===== config.mk =====
export PLATFORM = asap7
export DESIGN_NAME = serial_adder_flat
export DESIGN_NICKNAME = d
export VERILOG_FILES = /design/src/rtl/serial_adder_pkg.sv /design/src/rtl/serial_adder_if.sv /design/src/rtl/serial_adder_full_adder.sv /design/src/rtl/serial_adder.sv /design/src/flat_wrapper.sv
export SDC_FILE = /design/constraint.sdc
export NUM_CORES = 1
export LEC_CHECK = 0
export BUFFER_PORTS_ARGS = -buffer_cell BUFx2_ASAP7_75t_R
export CORE_ASPECT_RATIO = 2
export CORE_MARGIN = 1.2
export CORE_UTILIZATION = 48
export CORNER = WC
export DETAILED_ROUTE_END_ITERATION = 7
export PLACE_DENSITY = 0.7
export REMOVE_ABC_BUFFERS = 1
export SLEW_MARGIN = 10
export SYNTH_ARGS = -nofsm -noshare
export SYNTH_HDL_FRONTEND = slang
export SYNTH_HIERARCHICAL = 1
export SYNTH_MINIMUM_KEEP_SIZE = 0
export SYNTH_SLANG_ARGS = --single-unit

===== constraint.sdc =====
# times in ps, capacitances in fF
create_clock -name i_clk -period 370 [get_ports i_clk]
set_input_delay 92.5 -clock i_clk [delete_from_list [all_inputs] [get_ports i_clk]]
set_output_delay 92.5 -clock i_clk [all_outputs]
set_load 5 [all_outputs]

===== src/rtl/serial_adder_pkg.sv =====
// Shared definitions for the bit-serial adder: FSM state encoding and counter sizing.
// No logic of its own; imported by the interface and the top.
// Counter width helper keeps a 1-bit minimum so WIDTH=2 still gets a real register.
package serial_adder_pkg;

  // Default operand width for the lab build
  localparam int DEF_WIDTH = 8;

  // Controller states; encodings are fixed so debug probes can decode them
  typedef enum logic [1:0] {
    S_IDLE  = 2'd0,
    S_SHIFT = 2'd1,
    S_DONE  = 2'd2
  } state_t;

  // Bits needed to count 0..width-1 bit positions
  function automatic int cnt_width(input int width);
    return (width > 2) ? $clog2(width) : 1;
  endfunction

endpackage


===== src/rtl/serial_adder_if.sv =====
// Request/result bundle between the stimulus logic (master) and the serial adder (slave).
// Pure wiring, no latency.
// No backpressure: start is a request that is ignored while the adder is busy.
interface serial_adder_if
  import serial_adder_pkg::*;
#(
  parameter int WIDTH = DEF_WIDTH
);

  logic             start;
  logic [WIDTH-1:0] a;
  logic [WIDTH-1:0] b;
  logic             cin;
  logic             busy;
  logic             done;
  logic [WIDTH-1:0] sum;
  logic             cout;

  modport master (
    output start, a, b, cin,
    input  busy, done, sum, cout
  );

  modport slave (
    input  start, a, b, cin,
    output busy, done, sum, cout
  );

endinterface


===== src/rtl/serial_adder_full_adder.sv =====
// Single-bit full adder cell used as the datapath of the serial adder.
// Purely combinational, zero latency.
// No flow control.
module full_adder (
  input  logic i_a,
  input  logic i_b,
  input  logic i_c,
  output logic o_sum,
  output logic o_cout
);

  logic w_axb;

  assign w_axb  = i_a ^ i_b;
  assign o_sum  = w_axb ^ i_c;
  assign o_cout = (i_a & i_b) | (i_c & w_axb);

endmodule


===== src/rtl/serial_adder.sv =====
// Bit-serial WIDTH-bit adder: one full_adder cell, LSB first, registered carry.
// Latency: start accepted at edge k, busy for WIDTH cycles, done pulses in the cycle after.
// start is only accepted in IDLE or DONE; requests while busy are dropped, not queued.
module serial_adder
  import serial_adder_pkg::*;
#(
  parameter int WIDTH = DEF_WIDTH
) (
  input  logic           i_clk,
  input  logic           i_rst,
  serial_adder_if.slave  io_bus
);

  localparam int CNT_W = cnt_width(WIDTH);
  localparam logic [CNT_W-1:0] CNT_LAST = CNT_W'(WIDTH - 1);

  state_t r_state;
  state_t w_state_nxt;

  logic [WIDTH-1:0] r_opa;
  logic [WIDTH-1:0] r_opb;
  logic [WIDTH-1:0] r_res;
  logic             r_carry;
  logic [CNT_W-1:0] r_cnt;
  logic [WIDTH-1:0] r_sum;
  logic             r_cout;

  logic             w_load;
  logic             w_shift;
  logic             w_last;
  logic             w_s;
  logic             w_c;
  logic [WIDTH-1:0] w_res_nxt;

  // The one adder cell always looks at the current LSBs and the carry flop
  full_adder u_fa (
    .i_a    (r_opa[0]),
    .i_b    (r_opb[0]),
    .i_c    (r_carry),
    .o_sum  (w_s),
    .o_cout (w_c)
  );

  // New sum bit enters at the MSB so after WIDTH shifts bit 0 sits at the LSB
  assign w_res_nxt = {w_s, r_res[WIDTH-1:1]};

  // State register; reset aborts any addition in flight
  always_ff @(posedge i_clk) begin
    if (i_rst) begin
      r_state <= S_IDLE;
    end else begin
      r_state <= w_state_nxt;
    end
  end

  // Next-state and datapath control decode
  always_comb begin
    w_state_nxt = r_state;
    w_load      = 1'b0;
    w_shift     = 1'b0;
    w_last      = 1'b0;
    case (r_state)
      S_IDLE: begin
        if (io_bus.start) begin
          w_load      = 1'b1;
          w_state_nxt = S_SHIFT;
        end
      end
      S_SHIFT: begin
        // start is deliberately not looked at here
        w_shift = 1'b1;
        if (r_cnt == CNT_LAST) begin
          w_last      = 1'b1;
          w_state_nxt = S_DONE;
        end
      end
      S_DONE: begin
        // A request in the done cycle reloads directly without an idle bubble
        if (io_bus.start) begin
          w_load      = 1'b1;
          w_state_nxt = S_SHIFT;
        end else begin
          w_state_nxt = S_IDLE;
        end
      end
      default: begin
        w_state_nxt = S_IDLE;
      end
    endcase
  end

  // Operand, carry, counter and partial-result shift registers
  always_ff @(posedge i_clk) begin
    if (i_rst) begin
      r_opa   <= '0;
      r_opb   <= '0;
      r_res   <= '0;
      r_carry <= 1'b0;
      r_cnt   <= '0;
    end else if (w_load) begin
      r_opa   <= io_bus.a;
      r_opb   <= io_bus.b;
      r_res   <= '0;
      r_carry <= io_bus.cin;
      r_cnt   <= '0;
    end else if (w_shift) begin
      r_opa   <= r_opa >> 1;
      r_opb   <= r_opb >> 1;
      r_res   <= w_res_nxt;
      r_carry <= w_c;
      r_cnt   <= r_cnt + 1'b1;
    end
  end

  // Result registers change only when the last bit is produced, so sum/cout
  // keep showing the previous answer for the whole of the next addition
  always_ff @(posedge i_clk) begin
    if (i_rst) begin
      r_sum  <= '0;
      r_cout <= 1'b0;
    end else if (w_last) begin
      r_sum  <= w_res_nxt;
      r_cout <= w_c;
    end
  end

  // busy and done are state decodes, so they can never overlap
  assign io_bus.busy = (r_state == S_SHIFT);
  assign io_bus.done = (r_state == S_DONE);
  assign io_bus.sum  = r_sum;
  assign io_bus.cout = r_cout;

endmodule


===== src/flat_wrapper.sv =====
// flat-port wrapper written by rule: the top's interface ports become plain ports
module serial_adder_flat import serial_adder_pkg::*;
#(
  parameter int WIDTH = DEF_WIDTH
)
  (i_clk, i_rst, io_bus_start, io_bus_a, io_bus_b, io_bus_cin, io_bus_busy, io_bus_done, io_bus_sum, io_bus_cout);
  serial_adder_if #(.WIDTH(WIDTH)) io_bus_i ();
  input  logic i_clk;
  input  logic i_rst;
  input wire logic [$bits(io_bus_i.start)-1:0] io_bus_start;
  input wire logic [$bits(io_bus_i.a)-1:0] io_bus_a;
  input wire logic [$bits(io_bus_i.b)-1:0] io_bus_b;
  input wire logic [$bits(io_bus_i.cin)-1:0] io_bus_cin;
  output wire logic [$bits(io_bus_i.busy)-1:0] io_bus_busy;
  output wire logic [$bits(io_bus_i.done)-1:0] io_bus_done;
  output wire logic [$bits(io_bus_i.sum)-1:0] io_bus_sum;
  output wire logic [$bits(io_bus_i.cout)-1:0] io_bus_cout;
  assign io_bus_i.start = io_bus_start;
  assign io_bus_i.a = io_bus_a;
  assign io_bus_i.b = io_bus_b;
  assign io_bus_i.cin = io_bus_cin;
  assign io_bus_busy = io_bus_i.busy;
  assign io_bus_done = io_bus_i.done;
  assign io_bus_sum = io_bus_i.sum;
  assign io_bus_cout = io_bus_i.cout;
  serial_adder #(.WIDTH(WIDTH)) u_core (.i_clk(i_clk), .i_rst(i_rst), .io_bus(io_bus_i));
endmodule

===== asap7_excerpts/config.mk =====
# Excerpt of asap7/config.mk
# The design's config.mk overrides what is set with ?=.
export DONT_USE_CELLS          = *x1p*_ASAP7* *xp*_ASAP7*
export DONT_USE_CELLS          += SDF* ICG*
export MIN_ROUTING_LAYER       ?= M2
export MIN_CLK_ROUTING_LAYER   ?= M4
export MAX_ROUTING_LAYER       ?= M7

===== asap7_excerpts/tech.lef =====
# Excerpt of asap7/lef/asap7_tech_1x_201209.lef
LAYER M1
  TYPE ROUTING ;
  DIRECTION VERTICAL ;
  PITCH 0.036 ;
  WIDTH 0.018 ;
END M1
LAYER M2
  TYPE ROUTING ;
  DIRECTION HORIZONTAL ;
  WIDTH 0.018 ;
  PITCH 0.045 0.036 ;
END M2
LAYER M3
  TYPE ROUTING ;
  DIRECTION VERTICAL ;
  PITCH 0.036 ;
  WIDTH 0.018 ;
END M3
LAYER M4
  TYPE ROUTING ;
  DIRECTION HORIZONTAL ;
  PITCH 0.048 ;
  WIDTH 0.024 ;
END M4
LAYER M5
  TYPE ROUTING ;
  DIRECTION VERTICAL ;
  PITCH 0.048 ;
  WIDTH 0.024 ;
END M5
LAYER M6
  TYPE ROUTING ;
  DIRECTION HORIZONTAL ;
  PITCH 0.064 ;
  WIDTH 0.032 ;
END M6
LAYER M7
  TYPE ROUTING ;
  DIRECTION VERTICAL ;
  PITCH 0.064 ;
  WIDTH 0.032 ;
  TYPE ROUTING ;
  DIRECTION VERTICAL ;
END M7
# Excerpt of asap7/lef/asap7sc7p5t_28_R_1x_220121a.lef
SITE asap7sc7p5t
  CLASS CORE ;
  SIZE 0.054 BY 0.270 ;
END asap7sc7p5t

===== asap7_excerpts/setRC.tcl =====
# Excerpt of asap7/setRC.tcl
# kohm/um and fF/um, for estimates until the routed wires are extracted.
set_layer_rc -layer M2 -resistance 4.62311E-02 -capacitance 1.84542E-01
set_layer_rc -layer M3 -resistance 3.63251E-02 -capacitance 1.53955E-01
set_layer_rc -layer M4 -resistance 2.03083E-02 -capacitance 1.89434E-01
set_layer_rc -layer M5 -resistance 1.93005E-02 -capacitance 1.71593E-01
set_layer_rc -layer M6 -resistance 1.18619E-02 -capacitance 1.76146E-01
set_layer_rc -layer M7 -resistance 1.25311E-02 -capacitance 1.47030E-01
set_wire_rc -signal -resistance 3.23151E-02 -capacitance 1.73323E-01
set_wire_rc -clock -resistance 5.13971E-02 -capacitance 1.44549E-01

===== asap7_excerpts/cells.lib =====
/* Parts of the Liberty data used for synthesis and timing (excerpt, values as in the source).
   Cells: for some kinds of gate, the type with the most instances after synthesis of the first run.
   It also covers part of the worst setup path after synthesis of the first run. Some of that path's
   arcs have their delay table, in full. Units and nominal conditions, the same in each file, are
   given once. Other cells, attributes and tables are omitted. */
/* asap7/lib/NLDM/asap7sc7p5t_INVBUF_RVT_SS_nldm_220122.lib.gz */
library (asap7sc7p5t_INVBUF_RVT_SS_nldm_211120) {
  delay_model : table_lookup;
  capacitive_load_unit (1,ff);
  leakage_power_unit : "1pW";
  time_unit : "1ps";
  voltage_unit : "1V";
  nom_temperature : 100;
  nom_voltage : 0.63;
  operating_conditions (PVT_0P63V_100C) {
    process : 1;
    temperature : 100;
    voltage : 0.63;
  }
  lu_table_template (delay_template_7x7_x1) {
    variable_1 : input_net_transition;
    variable_2 : total_output_net_capacitance;
  }
  cell (BUFx2_ASAP7_75t_R) {
    area : 0.0729;
    leakage_power () {
      value : 1885.9;
    }
    pin (Y) {
      direction : output;
      function : "A";
    }
    pin (A) {
      direction : input;
      capacitance : 0.5065;
      rise_capacitance : 0.5065;
      fall_capacitance : 0.506375;
    }
  }
  cell (INVx1_ASAP7_75t_R) {
    area : 0.04374;
    leakage_power () {
      value : 707.158;
    }
    pin (Y) {
      direction : output;
      function : "!A";
    }
    pin (A) {
      direction : input;
      capacitance : 0.578766;
      rise_capacitance : 0.578766;
      fall_capacitance : 0.578112;
    }
  }
  cell (INVx3_ASAP7_75t_R) {
    area : 0.0729;
    pin (Y) {
      direction : output;
      function : "!A";
      timing () {
        related_pin : "A";
        timing_sense : negative_unate;
        timing_type : combinational;
        cell_fall (delay_template_7x7_x1) {
          index_1 ("5, 10, 20, 40, 80, 160, 320");
          index_2 ("1.44, 2.88, 5.76, 11.52, 23.04, 46.08, 92.16");
          values ( \
            "6.6227, 9.01092, 13.7301, 23.0647, 41.7038, 78.8235, 153.192", \
            "8.48408, 10.7849, 15.5199, 24.868, 43.4394, 80.6075, 154.987", \
            "11.2209, 14.3869, 19.3142, 28.6378, 47.1749, 84.3335, 158.761", \
            "14.9617, 19.5175, 26.2252, 36.3408, 54.9979, 92.0915, 166.119", \
            "19.9924, 26.2912, 36.0137, 49.9321, 70.5074, 107.595, 181.751", \
            "26.8484, 35.6306, 49.2485, 68.9588, 97.2567, 138.824, 212.603", \
            "35.8842, 48.1267, 66.9776, 94.812, 134.175, 191.672, 275.878" \
          );
        }
      }
    }
    pin (A) {
      direction : input;
      capacitance : 1.64217;
      rise_capacitance : 1.64217;
      fall_capacitance : 1.6398;
    }
  }
}
/* asap7/lib/NLDM/asap7sc7p5t_SEQ_RVT_SS_nldm_220123.lib */
library (asap7sc7p5t_SEQ_RVT_SS_nldm_220123) {
  lu_table_template (delay_template_7x7) {
    variable_1 : input_net_transition;
    variable_2 : total_output_net_capacitance;
  }
  cell (DFFHQNx1_ASAP7_75t_R) {
    area : 0.2916;
    leakage_power () {
      value : 3148.24;
    }
    pin (QN) {
      direction : output;
      function : "IQN";
      timing () {
        related_pin : "CLK";
        timing_sense : non_unate;
        timing_type : rising_edge;
        cell_fall (delay_template_7x7) {
          index_1 ("5, 10, 20, 40, 80, 160, 320");
          index_2 ("0.72, 1.44, 2.88, 5.76, 11.52, 23.04, 46.08");
          values ( \
            "68.9433, 77.2515, 90.3294, 109.369, 140.568, 197.644, 309.42", \
            "70.7562, 79.0601, 92.1511, 111.196, 142.39, 199.458, 311.233", \
            "74.375, 82.6789, 95.7604, 114.813, 145.952, 203.077, 314.854", \
            "81.2066, 89.5065, 102.591, 121.647, 152.842, 209.916, 321.694", \
            "91.8459, 100.137, 113.216, 132.27, 163.476, 220.554, 332.333", \
            "106.723, 115.02, 128.135, 147.19, 178.431, 235.508, 347.295", \
            "127.73, 135.986, 149.019, 168.13, 199.333, 256.593, 368.331" \
          );
        }
      }
    }
    pin (CLK) {
      direction : input;
      capacitance : 0.446638;
      rise_capacitance : 0.446567;
      fall_capacitance : 0.446638;
    }
    pin (D) {
      direction : input;
      capacitance : 0.524726;
      rise_capacitance : 0.524726;
      fall_capacitance : 0.518657;
    }
    ff (IQN,IQNN) {
      clocked_on : "CLK";
      next_state : "!D";
    }
  }
}
/* asap7/lib/NLDM/asap7sc7p5t_SIMPLE_RVT_SS_nldm_211120.lib.gz */
library (asap7sc7p5t_SIMPLE_RVT_SS_nldm_211120) {
  lu_table_template (delay_template_7x7_x1) {
    variable_1 : input_net_transition;
    variable_2 : total_output_net_capacitance;
  }
  cell (OR3x1_ASAP7_75t_R) {
    area : 0.08748;
    pin (Y) {
      direction : output;
      function : "(A) + (B) + (C)";
      timing () {
        related_pin : "C";
        timing_sense : positive_unate;
        timing_type : combinational;
        cell_fall (delay_template_7x7_x1) {
          index_1 ("5, 10, 20, 40, 80, 160, 320");
          index_2 ("0.72, 1.44, 2.88, 5.76, 11.52, 23.04, 46.08");
          values ( \
            "43.1336, 48.6578, 57.6897, 73.1781, 101.795, 157.706, 269.092", \
            "44.2832, 49.8127, 58.8612, 74.3498, 102.966, 158.86, 270.26", \
            "46.2898, 51.8108, 60.8392, 76.32, 104.954, 160.882, 272.265", \
            "49.9615, 55.4759, 64.4735, 79.9924, 108.598, 164.506, 275.89", \
            "55.8616, 61.5917, 70.8082, 86.4769, 115.17, 171.063, 282.463", \
            "63.9555, 70.0792, 79.7669, 95.8531, 124.937, 181.136, 292.48", \
            "75.9836, 82.5547, 92.858, 109.67, 139.301, 195.703, 307.468" \
          );
        }
      }
    }
    pin (A) {
      direction : input;
      capacitance : 0.549179;
      rise_capacitance : 0.549179;
      fall_capacitance : 0.548439;
    }
    pin (B) {
      direction : input;
      capacitance : 0.510903;
      rise_capacitance : 0.504309;
      fall_capacitance : 0.510903;
    }
    pin (C) {
      direction : input;
      capacitance : 0.511424;
      rise_capacitance : 0.50249;
      fall_capacitance : 0.511424;
    }
  }
}

== Cells and area after synthesis of the first run, for the excerpt's cell types ==
{| class="wikitable"
|+ Cells by type
! library cell !! count !! area of all instances (um^2)
|-
| DFFHQNx1 || 38 || 11.081
|-
| INVx1 || 32 || 1.400
|-
| BUFx2 || 22 || 1.604
|-
| OR3x1 || 9 || 0.787
|-
| INVx3 || 3 || 0.219
|-
| other types (22) || 99 || 11.985
|-
| total || 203 || 27.075
|}

== Worst setup path after synthesis of the first run, arc by arc ==
OpenSTA, ideal clock, no wires.

* Path type: reg-to-reg
* Launch clock arrival: 0.0 ps

{| class="wikitable"
|+ Arcs
! library cell !! pins !! transitions !! input slew (ps) !! load capacitance (fF) !! arc delay (ps) !! arrival at the output (ps)
|-
| DFFHQNx1 || CLK to QN || rise to fall || 0.0 || 1.34 || 74.3 || 74.3
|-
| INVx1 || A to Y || fall to rise || 38.8 || 1.84 || 29.2 || 103.5
|-
| FAx1 || B to SN || rise to rise || 36.0 || 1.64 || 85.2 || 188.7
|-
| INVx3 || A to Y || rise to fall || 95.9 || 0.93 || 19.0 || 207.6
|-
| OR3x1 || C to Y || fall to fall || 21.6 || 0.37 || 43.9 || 251.5
|-
| OA211x2 || C to Y || fall to fall || 15.5 || 0.51 || 54.7 || 306.2
|-
| BUFx2 || A to Y || fall to fall || 19.7 || 0.52 || 29.9 || 336.0
|}

* Data arrival time: 336.0 ps
* Data required time: 361.5 ps
* Path slack: 25.5 ps

==> flow_summary.toml, run 1 <==
[setup_path]
end_kind = "output pin"
critical-path-top-delay-family = "flip-flops"
crit_arrival_ps = 291
cp.buffers_inverters = 2
critPathKind = "flop to output pin"
cp_slowest_cell = "DFFHQNx1"
slowest_delay_ps = 111
crit_required_ps = 278
cp_max_fo = 4
crit_chain = "BUFx6f > AND2x4 > BUFx6f"
path_common_cell = "BUFx6f"
critPathLaunchType = "flop"
rrSetupSlack_ps = 12

[layout]
area_delta_synth_final_pct = 20.8
final_core_util_pct = 60.9
antennaDiodeCount = 0
nets = 261
drive_above_1_share_pct = 37.3
fin_cells = 317

[synthesis]
synth-simple-area-share_pct = 15.3
ys_seq_elements = 38
synth_cell_types = 27
yosysTopAreaCell = "DFFHQNx1"
synth_cells = 203
syn-cell-area_um2 = 27.1
synth_xor_area_share_pct = 0
synth_comb_area_leader = "compound AO/OA/AOI/OAI gates"
syn_area_per_cell_um2 = 0.133
synthTopCellsByArea = "DFFHQNx1, AOI211x1, AO32x1, BUFx2, INVx1"
ys_warn_count = 34
synth_seq_area_share_pct = 40.9
synth-compound-area-share_pct = 29.7
synthAdderAreaFrac_pct = 0.754
synth_top_area_share_pct = 40.9

[place]
io_buffers = 30
gp_congestion = 0.462
place_inst = 298
hpwl_um = 352
place_ws_ps = 31.2

[die]
fp.dieArea_um2 = 100
dieWidth_um = 7.71
row_count = 38
ios = 31
initial_core_util_pct = 50.4
die_h_um = 13.0
core-area_um2 = 53.7

[timing]
fin_ws_ps = -13.8
slew_viol_final = 0
grt_setup_unrepaired = "yes"
fmax_mhz = 2610
post-route-period-util_pct = 104
hold_violations = 0
finalWorstPathRequiredPeriod_ps = 384
skew_ps = 10.1
setup_viol = 2
tightestPinTransition_ps = 117
max_slew_margin_pct = 63.4

[detailed_routing]
via_count = 1902
vias_per_cell = 6.00
drtIter0Drc = 34
drt.antenna.violating_nets = 0
drt_drc_violations_left = 0
routed_wl_um = 504
wl_m2_um = 157
wl_m4_um = 44
wire_per_inst_um = 1.59
first_pass_iters = 2
dr_wl_m3_um = 278

[clock_network]
clock_path_buffers = 2
cts.sinks = 38
clock_latency_ps = 83
htreeDepth = 2
cts_tree = "built"
cts.clk_slew.worst_paths_ps = 61
cts_root_buf = "BUFx2"
cts_buffers = 5

[power]
power_density_nw_per_um2 = 5840
p_leak_nw = 378
ir_drop_mv = 2.65

[hold_path]
hold_path_class = "input pin to flop"

[global_routing]
grt_max_degree = 30
globalRouteOverflowTotal = 0
grt_pass1_wl_um = 819
grtUsageTotal_pct = 6.37
first_global_vias = 1885

[status]
violations = "setup timing"
outcome = "finished with violations"

[run]
cap_violations = 0
[layout make-up]
cell class / instances / area [um2]
Sequential cell: 38 / 11.1
Fill cell: 294 / 21.0
Clock inverter: 2 / 0.146
Multi-Input combinational cell: 104 / 12.6
Timing Repair Buffer: 55 / 4.53
Clock buffer: 6 / 0.481
Tap cell: 76 / 2.22
Inverter: 36 / 1.69
[state kept, by name, indices dropped and copies added (netlist names)]
signal              count
u_core/io_bus.sum       8
u_core/r_opb            8
u_core/r_res            7
u_core/r_opa            8
u_core/r_state          2
u_core/r_carry          1
u_core/r_cnt            3
u_core/io_bus.cout      1
[repair_timing]
| item | 4_1_cts | 5_1_grt |
|---|---|---|
| gates resized for setup | 13 | 6 |
| hold buffers | 0 | 0 |
| setup endpoints to repair | 2 | 19 |
| cloned | 1 | 1 |
| hold endpoints to repair | 0 | 0 |
| setup buffers | 8 | 1 |
| pin swaps | 3 | 4 |
[report_power, final]
part	switching [mW]	leakage, nW	internal (mW)
Combinational	0.0181	268	0.0176
Sequential	0.00304	101	0.103
Clock	0.0328	8.72	0.0165
[worst reg2reg max path, stage by stage (launching register included)]
cell and delay [ps]:
DFFHQNx1 111, BUFx6f 42, BUFx6f 34, OR5x1 84
BUFx6f 40, AOI211x1 23
[stage by stage]
step           hold slack [ps]  power, mW  setup TNS, ps  instance area, um2
4_1_cts                   31.9      0.191          -37.9                32.4
6_report                  31.6      0.191          -27.4                32.7
3_3_place_gp              84.8      0.143              0                30.7
5_1_grt                   26.4      0.197          -56.7                32.7
3_5_place_dp              84.4      0.143              0                30.7
2_1_floorplan             81.1      0.134          -3793                25.2
[placed cells by master, fill, tap and decap left out]
cell type   n
INVx1      31
AND5x1      1
OR3x1       9
FAx1        1
NOR2x1      3
OAI21x1     3
AND4x1      8
AO21x1      8
AND2x2      7
OA21x2      4
OA211x2     5
AO32x1     15
AND2x4      2
AND3x1     10
AO31x2      1
BUFx4f      1
AOI21x1     1
OA31x2      1
NOR3x1      1
INVx3       5
BUFx2      48
BUFx3       6
AOI211x1   21
DFFHQNx1   38
INVx2       2
OR5x1       1
NAND2x2     2
BUFx6f      6
[metal layers]
layer / share of wire [%] / track usage (%)
M6: 0 / 0
M3: 55 / 14.1
M5: 4.6 / 3.05
M4: 8.7 / 2.54
M7: 0 / 0
M2: 31 / 11.2
[synth_stat cells]
cell and count:
OA31x2 1, NAND2x1 1, INVx3 3, AO32x1 15, FAx1 1, AND3x1 10, OR3x1 9, OR5x1 1
INVx2 1, BUFx3 2, AND5x1 1, AO21x1 8, AND2x2 9, OAI21x1 3, OA211x2 5, NAND2x2 1
AOI21x1 1, AND4x1 8, OA21x2 4, NOR3x1 1, NOR2x1 3, AOI211x1 21, DFFHQNx1 38, INVx1 32
BUFx6f 1, AO31x2 1, BUFx2 22
[final timing paths]
check / startpoint / end / cells past startpoint
worst max-delay path: u_core/r_state[0]$_SDFFE_PP0P_ / io_bus_done / 3
worst min register to register: u_core/r_opb[5]$_SDFFE_PP0P_ / u_core/r_opb[5]$_SDFFE_PP0P_ / 1
worst min-delay path: i_rst / u_core/io_bus.sum[0]$_SDFFE_PP0P_ / 2
worst max register to register: u_core/r_state[0]$_SDFFE_PP0P_ / u_core/io_bus.cout$_SDFFE_PP0P_ / 5
[cells by family after synthesis]
group | count (synthesis)
buf+inv | 61
compound gates | 59
flops | 38
fa+ha+maj | 1
simple gates | 44
Note: power is estimated with default switching activity, not from simulation.
==> run 2: changes to the inputs <==
--- a/config.mk
+++ b/config.mk
@@ -8,14 +8,11 @@
 export BUFFER_PORTS_ARGS = -buffer_cell BUFx2_ASAP7_75t_R
 export CORE_ASPECT_RATIO = 2
 export CORE_MARGIN = 1.2
-export CORE_UTILIZATION = 48
+export CORE_UTILIZATION = 40
 export CORNER = WC
 export DETAILED_ROUTE_END_ITERATION = 7
-export PLACE_DENSITY = 0.7
 export REMOVE_ABC_BUFFERS = 1
 export SLEW_MARGIN = 10
 export SYNTH_ARGS = -nofsm -noshare
 export SYNTH_HDL_FRONTEND = slang
-export SYNTH_HIERARCHICAL = 1
-export SYNTH_MINIMUM_KEEP_SIZE = 0
 export SYNTH_SLANG_ARGS = --single-unit
==> flow_summary.toml, run 2 <==
[status]
outcome = "finished with violations"
violations = "setup timing"

[setup_path]
critPathKind = "flop to output pin"
path_common_cell = "INVx2"
critPathLaunchType = "flop"
crit_required_ps = 278
end_kind = "output pin"
crit_arrival_ps = 280
cp_max_fo = 3
cp_slowest_cell = "DFFHQNx1"
critical-path-top-delay-family = "flip-flops"
timing.rr.start = "u_core.r_state[0]$_SDFFE_PP0P_"
cp.buffers_inverters = 3
crit_start = "u_core.r_state[0]$_SDFFE_PP0P_"
slowest_delay_ps = 99
crit_chain = "INVx2 > NAND2x1 > INVx2 > BUFx6f"

[power]
ir_drop_mv = 5.14
power_density_nw_per_um2 = 6510
p_leak_nw = 357

[detailed_routing]
drtIter0Drc = 42
vias_per_cell = 5.80
routed_wl_um = 484
drt_drc_violations_left = 0
drt.antenna.violating_nets = 0
via_count = 1816
first_pass_iters = 2
wire_per_inst_um = 1.55

[global_routing]
grt_pass1_wl_um = 811
globalRouteOverflowTotal = 0
grtUsageTotal_pct = 5.51
first_global_vias = 1825
grt_max_degree = 22

[synthesis]
yosysTopAreaCell = "DFFHQNx1"
synthArstFlopShare_pct = 0
synth_cell_types = 24
ys_warn_count = 1
synth_seq_area_share_pct = 41.0
ys_seq_elements = 38
synth.most_common_cell = "DFFHQNx1"
syn-cell-area_um2 = 27.0
synth_cells = 198
synth_top_area_share_pct = 41.0
synthFlopType = "DFFHQNx1"
syn_area_per_cell_um2 = 0.136
synth_commonest_cells = "DFFHQNx1, INVx1, AOI211x1"
synthTopCellsByArea = "DFFHQNx1, AOI211x1, AO32x1, INVx1, BUFx2"

[clock_network]
cts_root_buf = "BUFx4"
cts.sinks = 38
cts_buffers = 5
cts.clk_slew.worst_paths_ps = 35
clock_latency_ps = 81
htreeDepth = 2
cts_tree = "built"
clock_path_buffers = 2

[timing]
post-route-period-util_pct = 101
grt_setup_unrepaired = "yes"
skew_ps = 4.43
slew_viol_final = 0
fin_ws_ps = -2.31
tightestPinTransition_ps = 144
timing.setup.tns_ps = -2.31
hold_violations = 0
max_slew_margin_pct = 55.1
fmax_mhz = 2690
finalWorstPathRequiredPeriod_ps = 372
setup_viol = 1

[place]
place_ws_ps = 60.5
place_area_um2 = 30.6
gp_congestion = 0.461
hpwl_um = 355
io_buffers = 30

[layout]
nets = 249
final_common_cell = "BUFx2"
antennaDiodeCount = 0
area_delta_synth_final_pct = 19.5
design_area_um2 = 32.3
drive_above_1_share_pct = 35.4
final_cell_mix = "BUFx2, DFFHQNx1, INVx1, AOI211x1, AO32x1"

[die]
dieWidth_um = 8.21
core-area_um2 = 64.9
initial_core_util_pct = 41.6
row_count = 42
fp.dieArea_um2 = 115
die_h_um = 14.0
ios = 31

[run]
cap_violations = 0

[hold_path]
min_from = "io_bus_start"
hold_path_class = "input pin to flop"
run 2: changes by cell type after synthesis, moves of 2 or more:
| cell | previous run | this run |
|---|---|---|
| NAND2x1 | 1 | 4 |
| BUFx6f | 1 | 3 |
| BUFx3 | 2 | 5 |
| INVx1 | 32 | 30 |
| BUFx2 | 22 | 17 |
| AO21x1 | 8 | 6 |
| AOI211x1 | 21 | 23 |
| INVx3 | 3 | 0 |
run 2: worst reg2reg max path: cells and delay by family, from the launching register on:
kind            cells  stage delay (ps)
buf+inv             3              129
compound gates      1               27
flops               1              101
simple gates        1               73
run 2: routing by layer:
layer	routed length (um)	GRT usage, %
M2	168	10.1
M3	258	12.1
M4	33	2.19
M5	23	2.34
M6	0	0
M7	0	0
run 2: final timing paths:
check | endpoint | slack [ps] | cells after the start
worst max-delay path | io_bus_busy | -2 | 4
worst min-delay path | u_core.r_state[0]$_SDFFE_PP0P_ | 58 | 3
worst max register to register | u_core.io_bus.sum[4]$_SDFFE_PP0P_ | 17 | 5
worst min register to register | u_core.r_opa[5]$_SDFFE_PP0P_ | 85 | 1
run 2: power breakdown:
part | total (mW) | internal (mW) | switching [mW]
logic | 0.0334 | 0.0167 | 0.0165
registers | 0.106 | 0.103 | 0.00331
clock network | 0.0704 | 0.0377 | 0.0328
total | 0.210 | 0.157 | 0.0525
run 2: cells by family (layout without fill, tap and decap cells):
kind of cell	Yosys count	count (layout)	synth area share [%]
buffers and inverters	57	88	13.1
adders and majority gates	1	1	0.756
DFF	38	38	41.0
AOI/OAI and AO/OA	59	59	30.3
and+or+nand+nor	43	43	14.8
run 2: final cells by class:
type                            instances  area, um2
Timing Repair Buffer                   48       3.81
Inverter                               32       1.44
Clock buffer                            7      0.919
Sequential cell                        38       11.1
Fill cell                             381       32.6
Clock inverter                          1     0.0729
Multi-Input combinational cell        103       12.5
Tap cell                               84       2.45
run 2: stage by stage:
step	hold WS (ps)	power (mW)	cells	util [%]
finish	57.8	0.210	313	49.7
global route	54.5	0.216	313	49.7
CTS	55.8	0.211	312	49.5
detailed placement	83.9	0.142	300	47.1
global placement	84.7	0.142	300	47.1
floorplan	80.4	0.133	173	-
run 2: repair_timing:
item	CTS	global route
resized for setup	9	4
hold buffers	0	0
gates cloned	0	0
setup buffers	4	1
setup endpoints to repair	2	24
